[config.mk]
export PLATFORM = ihp-sg13g2
export DESIGN_NAME = uart_tx_param
export DESIGN_NICKNAME = d
export VERILOG_FILES = /design/src/rtl/uart_pkg.sv /design/src/rtl/uart_tx_fifo.sv /design/src/rtl/uart_tx_param.sv
export SDC_FILE = /design/constraint.sdc
export NUM_CORES = 1
export LEC_CHECK = 0
export BUFFER_PORTS_ARGS = -buffer_cell sg13g2_buf_4
export CORE_MARGIN = 24
export CORE_UTILIZATION = 55
export DETAILED_ROUTE_END_ITERATION = 10
export PLACE_DENSITY_LB_ADDON = 0.08
export REMOVE_ABC_BUFFERS = 1
export SETUP_SLACK_MARGIN = 0.05
export SYNTH_ARGS = -nofsm -noshare
export SYNTH_HDL_FRONTEND = slang
export SYNTH_SLANG_ARGS = --single-unit
[constraint.sdc]
create_clock -name baud_clock -period 2.1 [get_ports baud_clock]
set_input_delay 0.315 -clock baud_clock [delete_from_list [all_inputs] [get_ports baud_clock]]
set_output_delay 0.315 -clock baud_clock [all_outputs]
set_load 0.02 [all_outputs]
[src/rtl/uart_pkg.sv]
// Shared types and constants for the parametrised UART transmitter.
// The parity helper takes the widest legal word so one function serves every DATA_BITS.
package uart_pkg;

  typedef enum logic [1:0] {
    ParNone = 2'd0,
    ParEven = 2'd1,
    ParOdd  = 2'd2
  } parity_mode_t;

  typedef enum logic [2:0] {
    StIdle,
    StStart,
    StData,
    StParity,
    StStop
  } tx_state_t;

  localparam logic IdleLevel = 1'b1;

  localparam int unsigned MaxDataBits = 9;

  // Zero-extension of narrower words leaves the XOR unchanged.
  function automatic logic parity_bit(input logic [MaxDataBits-1:0] data,
                                      input parity_mode_t           mode);
    logic x;
    x = ^data;
    return (mode == ParOdd) ? ~x : x;
  endfunction

endpackage

[src/rtl/uart_tx_fifo.sv]
// Single-clock FIFO buffering words ahead of the UART shifter.
// Pushes are ignored when full and pops when empty; DEPTH must be a power of two.
module uart_tx_fifo #(
  parameter int unsigned WIDTH = 8,
  parameter int unsigned DEPTH = 4
) (
  input  logic                     clk,
  input  logic                     rst,
  input  logic                     push,
  input  logic [WIDTH-1:0]         wdata,
  input  logic                     pop,
  output logic [WIDTH-1:0]         rdata,
  output logic                     full,
  output logic                     empty,
  output logic [$clog2(DEPTH):0]   count
);

  localparam int unsigned PtrW = $clog2(DEPTH);
  localparam int unsigned CntW = PtrW + 1;

  logic [WIDTH-1:0] mem [DEPTH];
  logic [PtrW-1:0]  wr_ptr_q, rd_ptr_q;
  logic [CntW-1:0]  count_q;
  logic             push_ok, pop_ok;

  assign full    = (count_q == CntW'(DEPTH));
  assign empty   = (count_q == '0);
  assign push_ok = push && !full;
  assign pop_ok  = pop && !empty;
  assign rdata   = mem[rd_ptr_q];
  assign count   = count_q;

  always_ff @(posedge clk or posedge rst) begin
    if (rst) begin
      wr_ptr_q <= '0;
      rd_ptr_q <= '0;
      count_q  <= '0;
    end else begin
      if (push_ok) begin
        wr_ptr_q <= wr_ptr_q + 1'b1;
      end
      if (pop_ok) begin
        rd_ptr_q <= rd_ptr_q + 1'b1;
      end
      unique case ({push_ok, pop_ok})
        2'b10:   count_q <= count_q + 1'b1;
        2'b01:   count_q <= count_q - 1'b1;
        default: count_q <= count_q;
      endcase
    end
  end

  // Storage needs no reset: only entries covered by count are ever read out.
  always_ff @(posedge clk) begin
    if (push_ok) begin
      mem[wr_ptr_q] <= wdata;
    end
  end

endmodule

[src/rtl/uart_tx_param.sv]
// Parametrised UART transmitter: start, DATA_BITS data (LSB first), optional parity, stop bits.
// Words are queued in a small FIFO so frames can run back-to-back without an idle gap.
module uart_tx_param
  import uart_pkg::*;
#(
  parameter int unsigned DATA_BITS    = 8,
  parameter int unsigned PARITY_MODE  = 1,
  parameter int unsigned STOP_BITS    = 1,
  parameter int unsigned CLKS_PER_BIT = 1,
  parameter int unsigned FIFO_DEPTH   = 4
) (
  input  logic                          baud_clock,
  input  logic                          reset,
  input  logic [DATA_BITS-1:0]          tx_data,
  input  logic                          tx_valid,
  output logic                          tx_ready,
  input  logic                          clear_error,
  output logic                          serial_out,
  output logic                          is_transmitting,
  output logic                          transmission_done,
  output logic                          error_flag,
  output logic [$clog2(FIFO_DEPTH):0]   fifo_count
);

  localparam parity_mode_t ParityCfg = parity_mode_t'(PARITY_MODE[1:0]);
  localparam int unsigned  ClkCntW   = (CLKS_PER_BIT > 1) ? $clog2(CLKS_PER_BIT) : 1;
  localparam int unsigned  BitCntW   = 4;

  localparam logic [ClkCntW-1:0] ClkLast  = ClkCntW'(CLKS_PER_BIT - 1);
  localparam logic [BitCntW-1:0] DataLast = BitCntW'(DATA_BITS - 1);
  localparam logic [BitCntW-1:0] StopLast = BitCntW'(STOP_BITS - 1);

  tx_state_t            state_q, state_d;
  logic [ClkCntW-1:0]   clk_cnt_q, clk_cnt_d;
  logic [BitCntW-1:0]   bit_cnt_q, bit_cnt_d;
  logic [DATA_BITS-1:0] shift_q, shift_d;
  logic                 parity_q, parity_d;
  logic                 serial_q, serial_d;
  logic                 done_q, done_d;
  logic                 error_q, error_d;

  logic                 tick;
  logic                 load;
  logic                 fifo_push;
  logic                 fifo_pop;
  logic                 fifo_full;
  logic                 fifo_empty;
  logic [DATA_BITS-1:0] fifo_rdata;

  uart_tx_fifo #(
    .WIDTH (DATA_BITS),
    .DEPTH (FIFO_DEPTH)
  ) u_fifo (
    .clk   (baud_clock),
    .rst   (reset),
    .push  (fifo_push),
    .wdata (tx_data),
    .pop   (fifo_pop),
    .rdata (fifo_rdata),
    .full  (fifo_full),
    .empty (fifo_empty),
    .count (fifo_count)
  );

  assign tx_ready  = !fifo_full;
  assign fifo_push = tx_valid && !fifo_full;
  assign tick      = (clk_cnt_q == ClkLast);

  // A new overflow in the same cycle as clear_error keeps the flag set.
  assign error_d = (tx_valid && fifo_full) || (error_q && !clear_error);

  always_comb begin
    state_d   = state_q;
    clk_cnt_d = ((state_q == StIdle) || tick) ? '0 : clk_cnt_q + 1'b1;
    bit_cnt_d = bit_cnt_q;
    shift_d   = shift_q;
    parity_d  = parity_q;
    serial_d  = serial_q;
    done_d    = 1'b0;
    load      = 1'b0;
    fifo_pop  = 1'b0;

    unique case (state_q)
      StIdle: begin
        serial_d = IdleLevel;
        if (!fifo_empty) begin
          load = 1'b1;
        end
      end
      StStart: begin
        if (tick) begin
          state_d   = StData;
          bit_cnt_d = '0;
          serial_d  = shift_q[0];
          shift_d   = shift_q >> 1;
        end
      end
      StData: begin
        if (tick) begin
          if (bit_cnt_q == DataLast) begin
            bit_cnt_d = '0;
            if (ParityCfg != ParNone) begin
              state_d  = StParity;
              serial_d = parity_q;
            end else begin
              state_d  = StStop;
              serial_d = IdleLevel;
            end
          end else begin
            bit_cnt_d = bit_cnt_q + 1'b1;
            serial_d  = shift_q[0];
            shift_d   = shift_q >> 1;
          end
        end
      end
      StParity: begin
        if (tick) begin
          state_d   = StStop;
          bit_cnt_d = '0;
          serial_d  = IdleLevel;
        end
      end
      StStop: begin
        if (tick) begin
          if (bit_cnt_q == StopLast) begin
            done_d = 1'b1;
            if (!fifo_empty) begin
              load = 1'b1;
            end else begin
              state_d  = StIdle;
              serial_d = IdleLevel;
            end
          end else begin
            bit_cnt_d = bit_cnt_q + 1'b1;
          end
        end
      end
      default: begin
        state_d  = StIdle;
        serial_d = IdleLevel;
      end
    endcase

    // Pop and latch the next word; parity is taken from the latched copy, not live tx_data.
    if (load) begin
      fifo_pop  = 1'b1;
      state_d   = StStart;
      clk_cnt_d = '0;
      bit_cnt_d = '0;
      shift_d   = fifo_rdata;
      parity_d  = parity_bit(MaxDataBits'(fifo_rdata), ParityCfg);
      serial_d  = 1'b0;
    end
  end

  always_ff @(posedge baud_clock or posedge reset) begin
    if (reset) begin
      state_q   <= StIdle;
      clk_cnt_q <= '0;
      bit_cnt_q <= '0;
      shift_q   <= '0;
      parity_q  <= 1'b0;
      serial_q  <= IdleLevel;
      done_q    <= 1'b0;
      error_q   <= 1'b0;
    end else begin
      state_q   <= state_d;
      clk_cnt_q <= clk_cnt_d;
      bit_cnt_q <= bit_cnt_d;
      shift_q   <= shift_d;
      parity_q  <= parity_d;
      serial_q  <= serial_d;
      done_q    <= done_d;
      error_q   <= error_d;
    end
  end

  assign serial_out        = serial_q;
  assign is_transmitting   = (state_q != StIdle);
  assign transmission_done = done_q;
  assign error_flag        = error_q;

endmodule

==> out/results.ini, run 1 <==
[sta]
finClkSkew_ns = 0.00465
fin_tns_setup_ns = 0
fmax_mhz = 620
hold_viol_final = 0
setup_slack_ns = 0.487
report.final.slew_viol_count = 0
max-slew-margin-rel_pct = 79.3
holdWs_ns = 0.182
tightest_slew_ns = 0.520
finalCritPeriodShare_pct = 76.8
rsz0062_at_grt = no
period_needed_ns = 1.61
drv_fanout = 1
setup_viol = 0

[logic_synthesis]
netlist.area_leader.share_pct = 52.3
yosys.area.top_type = dfrbpq_1
synth_common_cells = dfrbpq_1, mux2_1, o21ai_1
avgSynthCellArea_um2 = 20.8
yosysUniqueCellTypes = 34
syn_inst = 261
synth-seq-cells = 58
yosys_warnings = 1
synth_area_um2 = 5430
synth_sequential_area_ratio_pct = 52.3
yosys-top-cells-area = dfrbpq_1, mux2_1, mux4_1, xnor2_1, o21ai_1
ys.flop_type = dfrbpq_1
yosysMostFrequentCell = dfrbpq_1

[worst_setup_path]
slowest_stage = a221oi_1
path_delay_family = compound AO/OA/AOI/OAI gates
crit_arrival_ns = 1.81
cpPeakStageDelay_ns = 0.46
crit_path_end_kind = register
start_kind = register
critPathKind = reg2reg
cp.required_ns = 2.30
cp_cell_sequence = or4_1, a221oi_1, buf_1, buf_2, nand2_1, o21ai_1
crit_fanout = 8
critPathBufInv = 2

[final_layout]
finalNetCount = 343
fillers = 420
area_delta_synth_final_pct = 16.0
post-route-util_pct = 67.1
instances_no_fill = 335
diodes = 0
finalInstanceArea_um2 = 6310
drive_gt1_share_pct = 13.4

[cts]
clock_latency_ns = 0.33
cts_root_buffer = buf_4
cts_buffer_depth = 2
cts_inserted_buffers = 17
post_cts_resized = 0
htree_levels = 4
clk_pin_slew_ns = 0.03
cts_tree = done
cts_hold_buf = 0
cts.sink_count = 58
cts_post_setup_buffers_inserted = 0

[detailed_routing]
drc = 0
drt_iter0_drc = 103
routedWlPerCell_um = 24.5
ant_nets = 0
vias = 2026
first_pass_iters = 4
wl_um = 8220
via_per_inst = 6.05

[placed_design]
place_ws_ns = 0.505
placed_cell_area_um2 = 5880
place_inst = 312
io_buffers = 19
hpwl_um = 6120
gp_congestion = 0.470

[power]
clkPwrFrac_pct = 17.2
p_comb_share_pct = 34.6
p_leak_nw = 239
vdd_ir_drop_max_uv = 4870
p_seq_share_pct = 48.1
p_switching_mw = 1.39
finalPower_mw = 5.21
switching_share_pct = 26.7
intPower_mw = 3.82
powerDensity_nw_per_um2 = 826

[min_path]
hp-class = in2reg

[floorplanning]
start_util_pct = 57.9
die_area_um2 = 21700
tap_cells = 0
row_count = 25
core_area_um2 = 9390
io_pins = 20
die-width_um = 147
die_h_um = 147

[job]
drv_cap = 0

[grt]
grt_use_total_pct = 5.69
grt_pass1_vias = 2224
grt_pass1_wl_um = 13700
antenna_found_initial = 0
grt_overflow = 0
grt_max_degree = 17

[status]
violations = max-fanout violations
status = complete, but fails checks

[final timing paths]
kind / from / end / slack, ns / depth (start not counted)
setup / recovery: bit_cnt_q[3]$_DFFE_PP0P_ / shift_q[1]$_DFFE_PP0P_ / 0.49 / 6
hold / removal: tx_data[5] / u_fifo.mem[1][5]$_DFFE_PP_ / 0.18 / 2
setup reg to reg: bit_cnt_q[3]$_DFFE_PP0P_ / shift_q[1]$_DFFE_PP0P_ / 0.49 / 6
hold reg to reg: error_flag$_DFF_PP0_ / error_flag$_DFF_PP0_ / 0.30 / 2
max in group asynchronous: reset / shift_q[3]$_DFFE_PP0P_ / 1.27 / 4
min in group asynchronous: reset / u_fifo.count[1]$_DFFE_PP0P_ / 0.30 / 2
[logic make-up after synthesis]
family | Yosys count | synth area share [%]
buf+inv | 25 | 4.24
compound gates | 46 | 9.01
other cells | 1 | 0.134
flops | 58 | 52.3
xor+xnor | 14 | 3.74
mux | 49 | 19.3
simple gates | 68 | 11.3
[registers in the layout, summed over array words and instances, names as in the netlist]
signal and flops:
error_flag 1, u_fifo.mem 32, serial_out 1, shift_q 8, bit_cnt_q 4, transmission_done 1
u_fifo.count 3, u_fifo.wr_ptr_q 2, state_q 3, u_fifo.rd_ptr_q 2, parity_q 1
[layout make-up]
type                            count  area (um2)  area share (%)
Clock buffer                       17         392            6.22
Clock inverter                      6        32.7           0.518
Inverter                            9        49.0           0.777
Multi-Input combinational cell    177        2360            37.4
Sequential cell                    58        2840            45.1
Tie cell                           32         232            3.68
Timing Repair Buffer               36         403            6.39
[worst register-to-register path: cells and delay by family (launching register included)]
| kind | cells | stage delay (ns) |
|---|---|---|
| AND/OR/NAND/NOR | 2 | 0.36 |
| buffers and inverters | 2 | 0.39 |
| flip-flops | 1 | 0.23 |
| AO/OA/AOI/OAI | 2 | 0.50 |
[power by group through the flow]
stage / Sequential (mW) / Combinational [mW] / Clock, mW
floorplan: 2.51 / 1.36 / 0
global placement: 2.52 / 1.79 / 0
detailed placement: 2.53 / 1.81 / 0
CTS: 2.51 / 1.82 / 0.917
global route: 2.56 / 2.00 / 0.974
finish: 2.51 / 1.81 / 0.898
[cell usage in the layout, fill, tap and decap left out, types with 2 or more instances in the layout]
cell and n:
dfrbpq_1 58, mux2_1 41, tiehi 32, buf_4 20, o21ai_1 18, buf_8 16
inv_1 15, nor2_1 15, buf_1 15, nand2_1 13, xnor2_1 13, nor2b_1 9
a22oi_1 9, a21oi_1 8, mux4_1 8, a221oi_1 7, nand3_1 4, nand2b_1 4
or2_1 3, and2_1 3, nor3_1 3, nor4_1 3, nor2_2 2, nor3_2 2
a21o_1 2, or3_1 2, nand3b_1 2, buf_2 2
[per-layer routing]
layer   up-vias  track usage, %  wire length [um]
Metal5        -               0                 0
Metal2      907            14.5              4520
Metal4        0               0                87
Metal3       20            8.91              3620
Metal1     1099               -                 -
(Power assumes the default switching activity.)
==> run 2: changes to the inputs <==
--- a/config.mk
+++ b/config.mk
@@ -7,7 +7,7 @@
 export LEC_CHECK = 0
 export BUFFER_PORTS_ARGS = -buffer_cell sg13g2_buf_4
 export CORE_MARGIN = 24
-export CORE_UTILIZATION = 55
+export CORE_UTILIZATION = 54
 export DETAILED_ROUTE_END_ITERATION = 10
 export PLACE_DENSITY_LB_ADDON = 0.08
 export REMOVE_ABC_BUFFERS = 1
==> constraint.sdc (replaced) <==
create_clock -name baud_clock -period 1.4 [get_ports baud_clock]
set_input_delay 0.21 -clock baud_clock [delete_from_list [all_inputs] [get_ports baud_clock]]
set_output_delay 0.21 -clock baud_clock [all_outputs]
set_load 0.02 [all_outputs]
==> run 2 against run 1 <==
Net effect:
- the run still ends with max-fanout violations unresolved
- clock-buffer cell count unchanged
- combinational power up 58%
- core utilization up 1.2 points
- via count up 3.8%
- first-iteration DRC count up 65%
- clock power up 49%
- sequential share of layout area down 1.0 points
- setup slack worse by 0.36 ns
- wire length up 1.3%
- clock skew down 0.0020 ns
- highest routed layer unchanged
==> out/results.ini, run 2 (same netlist as run 1, synthesis figures left out) <==
[placed_design]
place_inst = 326  ; +4.5%
gp_congestion = 0.464  ; -1.3%
hpwl_um = 6160  ; +0.78%
io_buffers = 19  ; unchanged
place_ws_ns = 0.108  ; -0.397 ns
placed_cell_area_um2 = 5990  ; +1.9%

[grt]
grt_max_degree = 17  ; unchanged
antenna_found_initial = 0  ; unchanged
grt_overflow = 0  ; unchanged
grt_pass1_wl_um = 13700  ; -0.15%
grt_use_total_pct = 5.63  ; -0.053 points
grt_pass1_vias = 2204  ; -0.90%

[floorplanning]
die_h_um = 148  ; +0.62%
start_util_pct = 57.6  ; -0.28 points
tap_cells = 0  ; unchanged
core_area_um2 = 9430  ; +0.48%
row_count = 25  ; unchanged
die-width_um = 148  ; +0.62%
io_pins = 20  ; unchanged
die_area_um2 = 22000  ; +1.2%

[detailed_routing]
drt_iter0_drc = 170  ; +65%
vias = 2104  ; +3.8%
routedWlPerCell_um = 23.6  ; -3.9%
wl_um = 8330  ; +1.3%
first_pass_iters = 4  ; unchanged
drc = 0  ; unchanged
via_per_inst = 5.96  ; -1.4%
ant_nets = 0  ; unchanged

[worst_setup_path]
crit_path_end_kind = register
worst_r2r_startpoint = bit_cnt_q[0]$_DFFE_PP0P_
crit_start = bit_cnt_q[0]$_DFFE_PP0P_
r2r_slack_ns = 0.13  ; -0.36 ns
cp.required_ns = 1.61  ; -0.69 ns
crit_arrival_ns = 1.48  ; -0.33 ns
critPathKind = reg2reg
crit_fanout = 8  ; unchanged
start_kind = register

[final_layout]
finalInstanceArea_um2 = 6450  ; +2.3%
multi_input_area_um2 = 2360  ; +0.15%
final_common_cell = dfrbpq_1
finalNetCount = 361  ; +5.2%
largest_reg_flops = 32  ; unchanged
area_delta_synth_final_pct = 18.7
largest_register = u_fifo.mem
post-route-util_pct = 68.3  ; +1.2 points
drive_gt1_share_pct = 14.4  ; +1.0 points
instances_no_fill = 353  ; +5.4%
diodes = 0  ; unchanged
reg_top3 = u_fifo.mem: 32 flops, shift_q: 8 flops, bit_cnt_q: 4 flops
fillers = 424  ; +0.95%
layout_common_cells = dfrbpq_1, mux2_1, tiehi, buf_1, buf_4
regArea_um2 = 2840  ; unchanged

[cts]
cts.sink_count = 58  ; unchanged
cts_tree = done
cts_buffer_depth = 2  ; unchanged
clock_latency_ns = 0.33  ; about the same
clk_pin_slew_ns = 0.03  ; about the same
cts_hold_buf = 0  ; unchanged
htree_levels = 4  ; unchanged
cts_inserted_buffers = 17  ; unchanged
cts_root_buffer = buf_4

[status]
status = complete, but fails checks
violations = max-fanout violations

[power]
finalPower_mw = 7.93  ; +52%
vdd_ir_drop_max_uv = 9970  ; +100%
powerDensity_nw_per_um2 = 1230  ; +49%
p_leak_nw = 233  ; -2.3%

[sta]
report.final.slew_viol_count = 0  ; unchanged
rsz0062_at_grt = no
fmax_mhz = 788  ; +27%
finClkSkew_ns = 0.00268  ; -0.00197 ns
setup_viol = 0  ; unchanged
fin_tns_setup_ns = 0  ; unchanged
max-slew-margin-rel_pct = 78.8  ; -0.47 points
hold_viol_final = 0  ; unchanged
finalCritPeriodShare_pct = 90.6  ; +14 points
setup_slack_ns = 0.131  ; -0.355 ns
holdWs_ns = 0.0814  ; -0.101 ns
tightest_slew_ns = 0.532  ; +0.0118 ns
period_needed_ns = 1.27  ; -0.345 ns
drv_fanout = 1  ; unchanged

[job]
drv_cap = 0  ; unchanged

[min_path]
min-delay-start = clear_error
hp-class = in2reg

-- run 2: changes by cell type in the layout (fill, tap and decap cells not counted), sizes merged --
cell / change
buf: +18
-- run 2: final timing paths --
kind,endpoint,cells past startpoint
worst max-delay path,u_fifo.rd_ptr_q[1]$_DFFE_PP0P_,7
worst min-delay path,error_flag$_DFF_PP0_,3
worst max register to register,u_fifo.rd_ptr_q[1]$_DFFE_PP0P_,7
worst min register to register,error_flag$_DFF_PP0_,2
max in group asynchronous,bit_cnt_q[3]$_DFFE_PP0P_,3
min in group asynchronous,u_fifo.wr_ptr_q[1]$_DFFE_PP0P_,2
-- run 2: layout make-up --
class | instances | area share (%)
Multi-Input combinational cell | 177 | 36.6
Inverter | 9 | 0.760
Clock buffer | 17 | 6.08
Clock inverter | 6 | 0.506
Sequential cell | 58 | 44.1
Timing Repair Buffer | 54 | 8.41
Tie cell | 32 | 3.60
-- run 2: timing repair --
item,in CTS,in global routing
endpoints found under the setup margin,1,5
gates resized for setup,1,1
setup buffers,0,4
pin swaps,0,1
-- run 2: per-layer routing --
| layer | up-vias | routed length, um | global-route usage (%) |
|---|---|---|---|
| Metal3 | 39 | 3370 | 8.13 |
| Metal1 | 1141 | - | - |
| Metal5 | - | 0 | 0 |
| Metal2 | 924 | 4770 | 15.2 |
| Metal4 | 0 | 198 | 0 |
-- run 2: report_power, final --
group	total [mW]	switching (mW)	internal (mW)
clock network	1.34	0.473	0.871
logic	2.86	1.29	1.58
registers	3.72	0.357	3.36
-- run 2: worst max-delay path: stages (launching register included) --
cell	delay, ns
dfrbpq_1	0.23
or4_1	0.23
a221oi_1	0.18
buf_2	0.15
buf_1	0.09
buf_1	0.11
nand2_2	0.07
xnor2_1	0.09
==> run 3: changes to the inputs <==
==> constraint.sdc (replaced) <==
create_clock -name baud_clock -period 1.1 [get_ports baud_clock]
set_input_delay 0.165 -clock baud_clock [delete_from_list [all_inputs] [get_ports baud_clock]]
set_output_delay 0.165 -clock baud_clock [all_outputs]
set_load 0.02 [all_outputs]
==> run 3 against run 2 <==
Net effect:
- the run ends with max-fanout violations, negative setup slack unresolved
- non-clock buffer count increased by 30
- design area increased by 6.8%
- via count increased by 5.3%
- total power increased by 36%
- clock-buffer cell count unchanged
- core utilization increased by 4.6 points
- worst hold slack got worse by 0.046 ns
- register-to-register slack got worse by 0.19 ns
- global-route usage increased by 0.33 points
- sequential cell count unchanged
- first-iteration DRC count decreased by 18%
- final cell count increased by 8.5%
- critical endpoint is now shift_q[0]$_DFFE_PP0P_
- largest cell class unchanged
==> out/results.ini, run 3 (same netlist as run 1, synthesis figures left out) <==
[detailed_routing]
wl_um = 9000  ; +8.1%
routedWlPerCell_um = 23.5  ; -0.40%
first_pass_iters = 4  ; unchanged
drt_iter0_drc = 139  ; -18%
vias = 2215  ; +5.3%
drc = 0  ; unchanged
ant_nets = 0  ; unchanged
via_per_inst = 5.78  ; -3.0%

[power]
intPower_mw = 7.87  ; +35%
p_leak_nw = 212  ; -9.3%
p_comb_share_pct = 39.5  ; +3.4 points
switching_share_pct = 26.7  ; about the same
powerDensity_nw_per_um2 = 1560  ; +27%
p_seq_share_pct = 44.5  ; -2.4 points
p_switching_mw = 2.87  ; +36%
vdd_ir_drop_max_uv = 11700  ; +17%
clkPwrFrac_pct = 16.0  ; -1.0 points

[cts]
cts_tree = done
clock_latency_ns = 0.33  ; about the same
clk_pin_slew_ns = 0.03  ; about the same
cts_root_buffer = buf_4
cts_inserted_buffers = 17  ; unchanged
cts.sink_count = 58  ; unchanged
cts_buffer_depth = 2  ; unchanged
htree_levels = 4  ; unchanged

[worst_setup_path]
start_kind = register
crit_arrival_ns = 1.37  ; -0.11 ns
critPathKind = reg2reg
crit_fanout = 6  ; -2
cp.required_ns = 1.30  ; -0.31 ns
crit_path_end_kind = register

[grt]
grt_max_degree = 17  ; unchanged
grt_use_total_pct = 5.97  ; +0.33 points
grt_overflow = 0  ; unchanged
grt_pass1_wl_um = 14500  ; +6.3%
antenna_found_initial = 0  ; unchanged
grt_pass1_vias = 2323  ; +5.4%

[sta]
finalCritPeriodShare_pct = 106  ; +15 points
fin_tns_setup_ns = -0.252  ; -0.252 ns
drv_fanout = 1  ; unchanged
fmax_mhz = 860  ; +9.1%
report.final.slew_viol_count = 0  ; unchanged
setup_viol = 11  ; +11
period_needed_ns = 1.16  ; -0.105 ns
hold_viol_final = 0  ; unchanged
finClkSkew_ns = 0.00593  ; +0.00326 ns
max-slew-margin-rel_pct = 91.8  ; +13 points
tightest_slew_ns = 0.207  ; -0.325 ns
rsz0062_at_grt = yes
setup_slack_ns = -0.0634  ; -0.195 ns

[status]
violations = max-fanout violations, negative setup slack
status = complete, but fails checks

[final_layout]
final_common_cell = dfrbpq_1
finalNetCount = 391  ; +8.3%
drive_gt1_share_pct = 20.6  ; +6.2 points
layout_common_cells = dfrbpq_1, buf_1, mux2_1, tiehi, buf_8
reg_top3 = u_fifo.mem: 32 flops, shift_q: 8 flops, bit_cnt_q: 4 flops
area_delta_synth_final_pct = 26.7
diodes = 0  ; unchanged
finalInstanceArea_um2 = 6890  ; +6.8%
largest_reg_flops = 32  ; unchanged
largest_register = u_fifo.mem

[floorplanning]
tap_cells = 0  ; unchanged
core_area_um2 = 9430  ; unchanged
die-width_um = 148  ; unchanged
start_util_pct = 57.6  ; unchanged
io_pins = 20  ; unchanged
row_count = 25  ; unchanged
die_area_um2 = 22000  ; unchanged
die_h_um = 148  ; unchanged

[placed_design]
placed_cell_area_um2 = 6240  ; +4.1%
place_ws_ns = -0.0727  ; -0.181 ns
gp_congestion = 0.464  ; about the same
hpwl_um = 6640  ; +7.7%
io_buffers = 19  ; unchanged

[job]
drv_cap = 0  ; unchanged

[min_path]
hp-class = in2reg

[run 3: changes by cell type in the layout (fill, tap and decap cells not counted), moves of 2 or more]
cell	previous run	this run
nand2_2	1	3
nand2_1	13	11
buf_4	20	24
buf_1	28	45
buf_8	16	25
dfrbpq_1	58	48
dfrbpq_2	0	10
[run 3: layout make-up]
type	count	area [um2]
Clock buffer	17	392
Clock inverter	6	32.7
Fill cell	417	2550
Inverter	9	50.8
Multi-Input combinational cell	177	2380
Sequential cell	58	2860
Tie cell	32	232
Timing Repair Buffer	84	936
[run 3: metal layers]
layer   track usage, %  vias to the layer above  share of wire [%]  wire, um
Metal1               -                     1202                  -         -
Metal2            16.3                      964                 58      5180
Metal3            8.52                       49                 39      3470
Metal4               0                        0                3.9       351
Metal5               0                        -                  0         0
[run 3: timing repair]
item / CTS / global route
pin swaps: 13 / 9
hold buffers: 0 / 0
setup buffers: 11 / 5
endpoints found under the setup margin: 29 / 46
resized for setup: 15 / 12
[run 3: worst max-delay path: stages (launching register included)]
cell,delay [ns]
dfrbpq_2,0.19
nand3_1,0.10
o21ai_1,0.18
buf_8,0.13
mux2_1,0.16
a221oi_1,0.20
o21ai_1,0.08
[run 3: power by group through the flow]
stage               clock network, mW  registers [mW]  logic (mW)
floorplan                           0            4.79        2.60
global placement                    0            4.81        3.83
detailed placement                  0            4.82        3.92
CTS                              1.75            4.80        4.13
global route                     1.85            4.88        4.63
finish                           1.72            4.78        4.24
[run 3: path summary, 6_finish.rpt]
path / start / slack [ns] / cells after the start / endpoint
max in group asynchronous: reset / 0.69 / 3 / u_fifo.rd_ptr_q[1]$_DFFE_PP0P_
hold / removal: tx_data[1] / 0.04 / 2 / u_fifo.mem[3][1]$_DFFE_PP_
min in group asynchronous: reset / 0.20 / 2 / u_fifo.count[2]$_DFFE_PP0P_
setup reg to reg: bit_cnt_q[1]$_DFFE_PP0P_ / -0.06 / 6 / shift_q[0]$_DFFE_PP0P_
setup / recovery: bit_cnt_q[1]$_DFFE_PP0P_ / -0.06 / 6 / shift_q[0]$_DFFE_PP0P_
hold reg to reg: error_flag$_DFF_PP0_ / 0.29 / 2 / error_flag$_DFF_PP0_
[run 3: stage by stage]
| step | instances | hold WS (ns) | utilization [%] | power, mW |
|---|---|---|---|---|
| 3_3_place_gp | 345 | 0.282 | 66.1 | 8.64 |
| 5_1_grt | 383 | 0.00385 | 73.0 | 11.4 |
| 2_1_floorplan | 276 | 0.278 | - | 7.39 |
| 6_report | 383 | 0.0358 | 73.0 | 10.7 |
| 4_1_cts | 379 | 0.0251 | 72.2 | 10.7 |
| 3_5_place_dp | 345 | 0.287 | 66.1 | 8.73 |
